$ cat src/rtl/program_loader.sv
// program_loader
//
// Writer side of the instruction-fetch path. The loader accepts 2*DATA_W-bit
// instruction words on a valid/ready stream. It stores each word into the
// byte-wide program memory, low byte first:
//   M[A]   <= word[DATA_W-1:0]
//   M[A+1] <= word[2*DATA_W-1:DATA_W]
// This is the same order in which the fetch unit reads them back.
// While a session runs, the CPU sequence counter is held off through cpu_hold.
// With VERIFY=1 both bytes are read back after the write, and any mismatch
// sets a sticky flag.
//
// Ports
//   clk         system clock, rising edge
//   rst_n       synchronous active-low reset
//   start       pulse, opens a session at base_addr (honoured only in IDLE)
//   base_addr   first byte address of the session
//   in_valid    instruction word available
//   in_data     instruction word, low byte in [DATA_W-1:0]
//   in_last     marks the final word of the session
//   in_ready    loader accepts a word this cycle
//   mem_addr    memory byte address
//   mem_wdata   memory write data
//   mem_rdata   memory read data (combinational read)
//   Mem_WR      1 = write, 0 = read
//   Mem_CS      chip select, active-low
//   cpu_hold    stalls the control unit's sequence counter
//   busy        session in progress
//   done        sticky, session completed
//   verify_err  sticky, read-back mismatch this session
//   wrap_err    sticky, byte address wrapped past the top this session
//   word_count  words committed this session (wraps)

module program_loader #(
    parameter int ADDR_W = 8,
    parameter int DATA_W = 8,
    parameter bit VERIFY = 1'b1
) (
    input  logic                  clk,
    input  logic                  rst_n,
    input  logic                  start,
    input  logic [ADDR_W-1:0]     base_addr,
    input  logic                  in_valid,
    input  logic [2*DATA_W-1:0]   in_data,
    input  logic                  in_last,
    output logic                  in_ready,
    output logic [ADDR_W-1:0]     mem_addr,
    output logic [DATA_W-1:0]     mem_wdata,
    input  logic [DATA_W-1:0]     mem_rdata,
    output logic                  Mem_WR,
    output logic                  Mem_CS,
    output logic                  cpu_hold,
    output logic                  busy,
    output logic                  done,
    output logic                  verify_err,
    output logic                  wrap_err,
    output logic [ADDR_W-1:0]     word_count
);

    typedef enum logic [2:0] {
        S_IDLE   = 3'd0,
        S_ACCEPT = 3'd1,
        S_WR_LO  = 3'd2,
        S_WR_HI  = 3'd3,
        S_RD_LO  = 3'd4,
        S_RD_HI  = 3'd5,
        S_DONE   = 3'd6
    } state_t;

    state_t                state_reg,      state_next;
    logic [ADDR_W-1:0]     addr_reg,       addr_next;
    logic [2*DATA_W-1:0]   word_reg,       word_next;
    logic                  last_q_reg,     last_q_next;
    logic [ADDR_W-1:0]     word_count_reg, word_count_next;
    logic                  done_reg,       done_next;
    logic                  verify_err_reg, verify_err_next;
    logic                  wrap_err_reg,   wrap_err_next;

    // The high byte always goes to addr+1 and wraps naturally at the top.
    logic [ADDR_W-1:0]     addr_hi;
    logic [DATA_W-1:0]     word_lo;
    logic [DATA_W-1:0]     word_hi;

    assign addr_hi = addr_reg + ADDR_W'(1);
    assign word_lo = word_reg[DATA_W-1:0];
    assign word_hi = word_reg[2*DATA_W-1:DATA_W];

    // State and holding registers
    always_ff @(posedge clk) begin
        if (!rst_n) begin
            state_reg      <= S_IDLE;
            addr_reg       <= '0;
            word_reg       <= '0;
            last_q_reg     <= 1'b0;
            word_count_reg <= '0;
            done_reg       <= 1'b0;
            verify_err_reg <= 1'b0;
            wrap_err_reg   <= 1'b0;
        end else begin
            state_reg      <= state_next;
            addr_reg       <= addr_next;
            word_reg       <= word_next;
            last_q_reg     <= last_q_next;
            word_count_reg <= word_count_next;
            done_reg       <= done_next;
            verify_err_reg <= verify_err_next;
            wrap_err_reg   <= wrap_err_next;
        end
    end

    // Next-state logic and Moore output decode
    always_comb begin
        state_next      = state_reg;
        addr_next       = addr_reg;
        word_next       = word_reg;
        last_q_next     = last_q_reg;
        word_count_next = word_count_reg;
        done_next       = done_reg;
        verify_err_next = verify_err_reg;
        wrap_err_next   = wrap_err_reg;

        in_ready  = 1'b0;
        mem_addr  = '0;
        mem_wdata = '0;
        Mem_WR    = 1'b0;
        Mem_CS    = 1'b1;
        cpu_hold  = 1'b0;
        busy      = 1'b0;

        case (state_reg)
            S_IDLE: begin
                // start wins over a simultaneous in_valid: the word is not
                // taken until ACCEPT raises in_ready.
                if (start) begin
                    addr_next       = base_addr;
                    word_count_next = '0;
                    done_next       = 1'b0;
                    verify_err_next = 1'b0;
                    wrap_err_next   = 1'b0;
                    state_next      = S_ACCEPT;
                end
            end

            S_ACCEPT: begin
                in_ready = 1'b1;
                busy     = 1'b1;
                cpu_hold = 1'b1;
                if (in_valid) begin
                    word_next   = in_data;
                    last_q_next = in_last;
                    state_next  = S_WR_LO;
                end
            end

            S_WR_LO: begin
                busy       = 1'b1;
                cpu_hold   = 1'b1;
                Mem_CS     = 1'b0;
                Mem_WR     = 1'b1;
                mem_addr   = addr_reg;
                mem_wdata  = word_lo;
                state_next = S_WR_HI;
            end

            S_WR_HI: begin
                busy      = 1'b1;
                cpu_hold  = 1'b1;
                Mem_CS    = 1'b0;
                Mem_WR    = 1'b1;
                mem_addr  = addr_hi;
                mem_wdata = word_hi;
                // The high byte still lands at address 0; only flag it.
                if (addr_reg == '1) begin
                    wrap_err_next = 1'b1;
                end
                if (VERIFY) begin
                    state_next = S_RD_LO;
                end else begin
                    // The word-commit step is folded into this transition,
                    // so it does not cost a cycle of its own.
                    addr_next       = addr_reg + ADDR_W'(2);
                    word_count_next = word_count_reg + ADDR_W'(1);
                    state_next      = last_q_reg ? S_DONE : S_ACCEPT;
                end
            end

            S_RD_LO: begin
                busy     = 1'b1;
                cpu_hold = 1'b1;
                Mem_CS   = 1'b0;
                mem_addr = addr_reg;
                if (mem_rdata != word_lo) begin
                    verify_err_next = 1'b1;
                end
                state_next = S_RD_HI;
            end

            S_RD_HI: begin
                busy     = 1'b1;
                cpu_hold = 1'b1;
                Mem_CS   = 1'b0;
                mem_addr = addr_hi;
                if (mem_rdata != word_hi) begin
                    verify_err_next = 1'b1;
                end
                addr_next       = addr_reg + ADDR_W'(2);
                word_count_next = word_count_reg + ADDR_W'(1);
                state_next      = last_q_reg ? S_DONE : S_ACCEPT;
            end

            S_DONE: begin
                done_next  = 1'b1;
                state_next = S_IDLE;
            end

            default: begin
                state_next = S_IDLE;
            end
        endcase
    end

    assign done       = done_reg;
    assign verify_err = verify_err_reg;
    assign wrap_err   = wrap_err_reg;
    assign word_count = word_count_reg;

endmodule

$ cat config.mk
export PLATFORM = ihp-sg13g2
export DESIGN_NAME = program_loader
export DESIGN_NICKNAME = d
export VERILOG_FILES = /design/src/rtl/program_loader.sv
export SDC_FILE = /design/constraint.sdc
export NUM_CORES = 1
export LEC_CHECK = 0
export BUFFER_PORTS_ARGS = -buffer_cell sg13g2_buf_1
export CAP_MARGIN = 0
export CORE_ASPECT_RATIO = 2
export CORE_MARGIN = 30
export CORE_UTILIZATION = 40
export CTS_CLUSTER_DIAMETER = 80
export CTS_CLUSTER_SIZE = 6
export DETAILED_ROUTE_END_ITERATION = 10
export PLACE_DENSITY_LB_ADDON = 0.05
export SLEW_MARGIN = 10
export SYNTH_ARGS = -nofsm -noshare
export SYNTH_HDL_FRONTEND = slang
export SYNTH_SLANG_ARGS = --single-unit
export TNS_END_PERCENT = 5
$ cat constraint.sdc
create_clock -name clk -period 1.86 [get_ports clk]
set_input_delay 0.372 -clock clk [delete_from_list [all_inputs] [get_ports clk]]
set_output_delay 0.372 -clock clk [all_outputs]
set_load 0.02 [all_outputs]
==> impl_metrics.tcl, run 1 <==
set metrics [dict create \
    seqCellArea_sq_um 1910 \
    synth-seq-cells 39 \
    post-place-cells 408 \
    skew_ns 0.00280 \
    routabilityCongestion 0.535 \
    first_pass_iters 4 \
    p_seq_share_pct 60.4 \
    maxSlewHeadroom_pct 88.4 \
    synth_warnings 1 \
    grt_pass1_vias 2312 \
    crit_start "addr_reg[1]" \
    intPower_uw 1630 \
    drv_fanout 0 \
    crit_path_max_incr_delay_ns 0.25 \
    path_buf_inv 1 \
    switching_share_pct 18.7 \
    reg2reg_from "state_reg[0]" \
    critPathArrivalTime_ns 1.27 \
    period_needed_ns 1.64 \
    critical_path_class "flip-flop to primary output" \
    min-delay-start "verify_err" \
    cts_num_sinks 39 \
    track_usage_pct 5.41 \
    whs_ns 0.292 \
    grt_pass1_wl_microns 16100 \
    hold_buffers 0 \
    finish.net_count 456 \
    power.total_uw 2010 \
    drc 0 \
    critical_path.top_delay_family "simple AND/OR/NAND/NOR gates" \
    grt.metal2_usage_pct 14.8 \
    portBuffers 68 \
    ctsResizeCount 0 \
    gr-usage-metal3_pct 7.63 \
    synth_cell_types 32 \
    die_area_sq_um 27800 \
    yosysSeqAreaShare_pct 43.9 \
    dp_hpwl_microns 8940 \
    drtIter0Drc 117 \
    max_cap_violations 0 \
    peakVddDrop_uv 3440 \
    syn_avg_cell_area_sq_um 14.7 \
    p_leak_uw 0.335 \
    hold_violations 0 \
    crit_chain "and4_1 > and3_1 > nor2b_1 > xnor2_1 > nor2_1 > buf_1" \
    avgRoutedWirePerCell_microns 25.7 \
    rows 38 \
    chipHeight_microns 208 \
    grt-busiest-layer "Metal2" \
    startpoint_type "flip-flop" \
    worst_pin_slew_ns 0.292 \
    crit_path_end_kind "primary output" \
    die_w_microns 134 \
    htree_num_levels 3 \
    grt_overflow_total 0 \
    hold_class "flip-flop to flip-flop" \
    cts_inserted_buffers 9 \
    clockRootBuffer "buf_8" \
    rsz0062_at_grt "false" \
    finalNonFillerCells 418 \
    drt.antenna.violating_nets 0 \
    synth_area_sq_um 4360 \
    start_util_pct 41.3 \
    cts_tree "done" \
    critPathMaxFanout 8 \
    syn_inst 296 \
    power_frac_clock_pct 28.8 \
    antennaDiodeCount 0 \
    metal4_usage_pct 0.0167 \
    power_density_nw_per_um2 375 \
    via_per_inst 5.39 \
    timing.fmax_mhz 610 \
    drive_above_1_share_pct 3.35 \
    largest_reg_flops 16 \
    n_fill_cell 674 \
    num_vias 2255 \
    grt_antenna_before_repair 0 \
    slowest_stage "dfrbpq_1" \
    post-route-period-util_pct 88.2 \
    clk_pin_slew_ns 0.03 \
    pwr-share-comb_pct 10.9 \
    required_ns 1.49 \
    power_switching_uw 376 \
    cts_buffer_depth 2 \
    grt_max_degree 9 \
    detail_route.wirelength_microns 10700 \
    tns_ns 0 \
    core_sq_um 10500 \
    post-cts-setup-buffers 0 \
    insertion_delay_ns 0.17 \
    io_pins 69 \
    setup_viol_count_final 0 \
    tapCellCount 0 \
    status "complete, no violations" \
    slew_viol_final 0 \
    multi_input_area_sq_um 2220 \
    syn2layout_area_growth_pct 22.7 \
]
-- worst register-to-register path, stage delays in order (launching register included) --
cell and delay [ns]:
dfrbpq_1 0.25, buf_1 0.18, nand3b_1 0.29, nor3_2 0.19
nand3_1 0.13, mux2_1 0.15, nor2_2 0.04
-- layout make-up --
type / instances / area share, %
flip-flops and latches: 39 / 35.8
tie cells: 39 / 5.30
multi-input cells: 231 / 41.5
inverters: 6 / 0.611
clock buffers: 9 / 3.97
repair buffers: 93 / 12.8
clock inverters: 1 / 0.102
-- worst paths after layout --
path | to | slack (ns) | cells after the start
worst max-delay path | mem_addr[7] | 0.22 | 6
worst min-delay path | verify_err | 0.29 | 2
worst max register to register | word_count[7] | 0.50 | 6
worst min register to register | verify_err | 0.29 | 2
-- placed cells by master, fill, tap and decap left out --
cell type / n
buf_1: 91
a21oi_1: 44
dfrbpq_1: 39
tiehi: 39
nand2_1: 37
nand2b_1: 27
nor2_1: 25
xnor2_1: 21
o21ai_1: 17
nor2b_1: 10
buf_8: 9
nand3_1: 8
inv_1: 7
nor3_1: 7
nand4_1: 5
or3_1: 4
and2_1: 4
xor2_1: 3
nand3b_1: 3
a221oi_1: 3
a22oi_1: 3
and3_1: 2
nand2b_2: 1
and4_1: 1
nor3_2: 1
a21o_1: 1
or4_1: 1
or2_1: 1
mux2_1: 1
nor2_2: 1
buf_4: 1
buf_2: 1
-- routing by layer --
metal / vias up / routed length (microns)
Metal1: 1231 / -
Metal5: - / 0
Metal3: 31 / 4390
Metal2: 993 / 6210
Metal4: 0 / 138
-- cells by family after synthesis --
family          share of synthesized area [%]
compound gates                           14.7
xor+xnor                                 8.00
buf+inv                                  5.12
flops                                    43.9
mux                                     0.417
other cells                             0.167
simple gates                             27.7
-- synthesized netlist by cell type --
cell type / n / area (sq um)
nor3_1: 7 / 63.5
nand2b_1: 27 / 245
and4_1: 1 / 14.5
and2_1: 4 / 36.3
tiehi: 1 / 7.26
nand2b_2: 1 / 14.5
nor2b_1: 10 / 90.7
nand3b_1: 3 / 38.1
or3_1: 4 / 50.8
nor2_2: 1 / 10.9
xor2_1: 3 / 43.5
nor3_2: 1 / 16.3
and3_1: 2 / 25.4
mux2_1: 1 / 18.1
nand4_1: 5 / 54.4
buf_8: 2 / 47.2
or4_1: 1 / 14.5
nand2_1: 37 / 269
a21oi_1: 44 / 399
buf_2: 7 / 63.5
a221oi_1: 3 / 43.5
a21o_1: 1 / 12.7
xnor2_1: 21 / 305
inv_1: 6 / 32.7
nand3_1: 8 / 72.6
buf_4: 1 / 14.5
or2_1: 1 / 9.07
o21ai_1: 17 / 154
nor2_1: 25 / 181
a22oi_1: 3 / 32.5
dfrbpq_1: 39 / 1910
buf_1: 9 / 65.3
-- stage by stage --
| stage | utilization (%) | setup slack [ns] | area [sq um] |
|---|---|---|---|
| CTS | 50.7 | 0.210 | 5340 |
| global placement | 48.6 | 0.430 | 5130 |
| global route | 50.7 | 0.101 | 5340 |
| detailed placement | 48.6 | 0.406 | 5130 |
| floorplan | - | 0.521 | 4630 |
| finish | 50.7 | 0.220 | 5340 |
-- power by group through the flow --
stage                     logic, uW  clock network [uW]  registers [uW]
after floorplan                 156                   0            1210
after global placement          218                   0            1220
after detailed placement        219                   0            1220
after CTS                       220                 593            1210
after global routing            245                 623            1210
final                           218                 577            1210
Power figures use the tool's default switching activity.
==> inputs of run 2 (changes only) <==
--- a/config.mk
+++ b/config.mk
@@ -5,7 +5,7 @@
 export SDC_FILE = /design/constraint.sdc
 export NUM_CORES = 1
 export LEC_CHECK = 0
-export BUFFER_PORTS_ARGS = -buffer_cell sg13g2_buf_1
+export BUFFER_PORTS_ARGS = -buffer_cell sg13g2_buf_2
 export CAP_MARGIN = 0
 export CORE_ASPECT_RATIO = 2
 export CORE_MARGIN = 30
==> impl_metrics.tcl, run 2 (synthesis results as in run 1) <==
set metrics [dict create \
    ctsResizeCount 0 \
    cts_inserted_buffers 9 \
    grt_antenna_before_repair 0 \
    slew_viol_final 0 \
    htree_num_levels 3 \
    post-route-period-util_pct 87.4 \
    die_w_microns 134 \
    core_sq_um 10500 \
    grt_max_degree 9 \
    max_cap_violations 0 \
    peakVddDrop_uv 2620 \
    timing.fmax_mhz 615 \
    drtIter0Drc 124 \
    routabilityCongestion 0.531 \
    drv_fanout 0 \
    syn2layout_area_growth_pct 24.6 \
    io_pins 69 \
    start_util_pct 41.3 \
    finish.net_count 452 \
    p_seq_share_pct 60.0 \
    critPathMaxFanout 8 \
    chipHeight_microns 208 \
    clk_pin_slew_ns 0.03 \
    drc 0 \
    switching_share_pct 18.7 \
    period_needed_ns 1.63 \
    crit_start "addr_reg[1]" \
    intPower_uw 1640 \
    crit_path_end_kind "primary output" \
    grt_overflow_total 0 \
    routed.top_layer "Metal4" \
    power_switching_uw 376 \
    dp_hpwl_microns 8900 \
    track_usage_pct 5.37 \
    insertion_delay_ns 0.17 \
    worst_pin_slew_ns 0.289 \
    wl_metal2_microns 6090 \
    status "complete, no violations" \
    critPathArrivalTime_ns 1.25 \
    tns_ns 0 \
    die_area_sq_um 27800 \
    cts_buffer_depth 2 \
    wl_metal3_microns 4360 \
    skew_ns 0.00172 \
    n_fill_cell 666 \
    hold_violations 0 \
    first_pass_iters 4 \
    pwr-share-comb_pct 11.2 \
    mostFrequentLayoutCell "buf_2" \
    num_vias 2230 \
    portBuffers 68 \
    dr_wl_metal4_microns 191 \
    startpoint_type "flip-flop" \
    power_frac_clock_pct 28.7 \
    min-delay-start "wrap_err" \
    clockRootBuffer "buf_8" \
    cts_tree "done" \
    rsz0062_at_grt "false" \
    setup_viol_count_final 0 \
    post-cts-setup-buffers 0 \
    hold_buffers 0 \
    grt_pass1_vias 2195 \
    detail_route.wirelength_microns 10600 \
    p_leak_uw 0.335 \
    critical_path_class "flip-flop to primary output" \
    drive_above_1_share_pct 19.3 \
    largest_reg_flops 16 \
    required_ns 1.49 \
    reg2reg_from "state_reg[1]" \
    power_density_nw_per_um2 371 \
    grt_pass1_wl_microns 15500 \
    avgRoutedWirePerCell_microns 25.7 \
    hold_class "flip-flop to flip-flop" \
    rows 38 \
    final_cell_mix "buf_2 (68), a21oi_1 (44), dfrbpq_1 (39), tiehi (39), nand2_1 (37)" \
    antennaDiodeCount 0 \
    drt.antenna.violating_nets 0 \
    maxSlewHeadroom_pct 88.5 \
    cts_num_sinks 39 \
    final_util_pct 51.5 \
    via_per_inst 5.39 \
    tapCellCount 0 \
]
-- run 2: cell types whose count changed in the layout (fill, tap and decap cells not counted), sizes merged --
| cell | before | now |
|---|---|---|
| buf | 102 | 98 |
-- run 2: stage by stage --
step	instance area (sq um)	setup slack [ns]	std cells	power (uW)	hold WS, ns
floorplan	4630	0.521	334	1370	0.280
global placement	5210	0.448	404	1450	0.283
detailed placement	5210	0.432	404	1450	0.289
CTS	5430	0.232	414	2030	0.296
global route	5430	0.112	414	2090	0.313
finish	5430	0.233	414	2020	0.294
-- run 2: layer usage --
layer | global-route usage, % | up-vias
Metal4 | 0.100 | 0
Metal1 | - | 1224
Metal2 | 14.4 | 972
Metal3 | 7.72 | 34
Metal5 | 0 | -
-- run 2: path summary, 6_finish.rpt --
check             slack [ns]     endpoint  depth (start not counted)
setup / recovery        0.23  mem_addr[7]                          6
hold / removal          0.29     wrap_err                          2
hold reg to reg         0.29     wrap_err                          2
setup reg to reg        0.51  addr_reg[1]                          6
-- run 2: power groups by stage --
stage               logic, uW  registers [uW]  clock network (uW)
finish                    226            1210                 579
global route              253            1210                 626
CTS                       229            1210                 595
detailed placement        228            1220                   0
global placement          227            1220                   0
floorplan                 156            1210                   0
-- run 2: final cells by class --
| cell class | count | area (sq um) | share of cell area (%) |
|---|---|---|---|
| Clock buffer | 9 | 212 | 3.91 |
| Tie cell | 39 | 283 | 5.21 |
| Timing Repair Buffer | 89 | 769 | 14.2 |
| Clock inverter | 1 | 5.44 | 0.100 |
| Multi-Input combinational cell | 231 | 2220 | 40.8 |
| Sequential cell | 39 | 1910 | 35.2 |
| Inverter | 6 | 32.7 | 0.602 |
-- run 2: worst max-delay path, stage by stage (launching register included) --
cell and delay (ns):
dfrbpq_1 0.25, and4_1 0.22, and3_1 0.19, nor2b_1 0.15, xnor2_1 0.12, nor2_1 0.04
buf_2 0.10
==> inputs of run 3 (changes only) <==
--- a/config.mk
+++ b/config.mk
@@ -9,7 +9,7 @@
 export CAP_MARGIN = 0
 export CORE_ASPECT_RATIO = 2
 export CORE_MARGIN = 30
-export CORE_UTILIZATION = 40
+export CORE_UTILIZATION = 50
 export CTS_CLUSTER_DIAMETER = 80
 export CTS_CLUSTER_SIZE = 6
 export DETAILED_ROUTE_END_ITERATION = 10
==> impl_metrics.tcl, run 3 (synthesis results as in run 1) <==
set metrics [dict create \
    first_pass_iters 4 \
    core_sq_um 8450 \
    grt_pass1_vias 2257 \
    crit_path_max_incr_delay_ns 0.26 \
    max_cap_violations 0 \
    ctsResizeCount 0 \
    required_ns 1.49 \
    num_vias 2259 \
    grt_pass1_wl_microns 15500 \
    hold_class "flip-flop to flip-flop" \
    insertion_delay_ns 0.23 \
    avgRoutedWirePerCell_microns 24.8 \
    slowest_stage "dfrbpq_1" \
    die_area_sq_um 24200 \
    via_per_inst 5.43 \
    routabilityCongestion 0.539 \
    wl_metal3_microns 4060 \
    p_leak_uw 0.209 \
    tapCellCount 0 \
    drt.antenna.violating_nets 0 \
    cts_inserted_buffers 9 \
    rows 34 \
    post-route-period-util_pct 90.7 \
    cts_num_sinks 39 \
    cts_tree "done" \
    antennaDiodeCount 0 \
    hold_buffers 0 \
    drc 0 \
    io_pins 69 \
    chipHeight_microns 192 \
    startpoint_type "flip-flop" \
    final_cell_mix "buf_2 (69), a21oi_1 (44), dfrbpq_1 (39), tiehi (39), nand2_1 (37)" \
    post-place-cells 406 \
    power.total_uw 1800 \
    portBuffers 68 \
    skew_ns 0.00819 \
    dp_hpwl_microns 8570 \
    cts_buffer_depth 2 \
    finalNonFillerCells 416 \
    grt_overflow_total 0 \
    dr_wl_metal4_microns 331 \
    maxSlewHeadroom_pct 89.6 \
    mostFrequentLayoutCell "buf_2" \
    drtIter0Drc 112 \
    critPathMaxFanout 8 \
    die_w_microns 126 \
    finish.net_count 454 \
    worst_pin_slew_ns 0.261 \
    post-cts-setup-buffers 0 \
    slew_viol_final 0 \
    grt_max_degree 9 \
    htree_num_levels 3 \
    start_util_pct 51.5 \
    n_fill_cell 479 \
    wl_metal2_microns 5940 \
    power_density_nw_per_um2 336 \
    status "complete, no violations" \
    period_needed_ns 1.69 \
    rsz0062_at_grt "false" \
    setup_viol_count_final 0 \
    hold_violations 0 \
    peakVddDrop_uv 9700 \
    syn2layout_area_growth_pct 23.1 \
    critPathArrivalTime_ns 1.32 \
    grt_antenna_before_repair 0 \
    track_usage_pct 6.05 \
    detail_route.wirelength_microns 10300 \
    drive_above_1_share_pct 19.5 \
    crit_path_end_kind "primary output" \
    largest_reg_flops 16 \
    crit_chain "and4_1 > and3_1 > nor2b_1 > xnor2_1 > nor2_1 > buf_2" \
    timing.fmax_mhz 593 \
    clockRootBuffer "buf_4" \
    drv_fanout 0 \
    whs_ns 0.298 \
    critical_path_class "flip-flop to primary output" \
    clk_pin_slew_ns 0.04 \
    tns_ns 0 \
]
## run 3: changes by cell type in the layout (fill, tap and decap cells not counted)
cell and change:
buf_4 +9, buf_8 -9, buf_1 +1, buf_2 +1
## run 3: final cells by class
cell class	count	area, sq um	share of cell area (%)
clock inverters	1	5.44	0.101
tie cells	39	283	5.28
repair buffers	91	786	14.6
multi-input cells	231	2220	41.3
inverters	6	32.7	0.609
flip-flops and latches	39	1910	35.6
clock buffers	9	131	2.44
## run 3: worst paths after layout
check | startpoint | endpoint | slack, ns | cells after the start
worst max-delay path | addr_reg[1] | mem_addr[7] | 0.17 | 6
worst max register to register | state_reg[0] | word_reg[15] | 0.44 | 7
worst min register to register | verify_err | verify_err | 0.30 | 2
worst min-delay path | verify_err | verify_err | 0.30 | 2
## run 3: through the flow
stage	setup slack, ns	area, sq um	util (%)
2_1_floorplan	0.521	4630	-
3_3_place_gp	0.461	5230	61.9
3_5_place_dp	0.414	5230	61.9
4_1_cts	0.145	5360	63.5
5_1_grt	0.0283	5360	63.5
6_report	0.173	5360	63.5
## run 3: power breakdown
group / internal (uW) / total [uW] / switching, uW
sequential: 1180 / 1200 / 25.7
clock: 179 / 374 / 195
combinational: 99.2 / 225 / 126
total: 1460 / 1800 / 347
## run 3: critical path: cells and delay by family, from the launching register on
family	cells	cell delay [ns]
xor+xnor	1	0.12
buf+inv	1	0.10
simple gates	4	0.61
flops	1	0.26
## run 3: routing by layer
metal	GRT usage [%]	share of wire, %
Metal2	16.6	57
Metal3	8.29	39
Metal4	0.271	3.2
Metal5	0	0
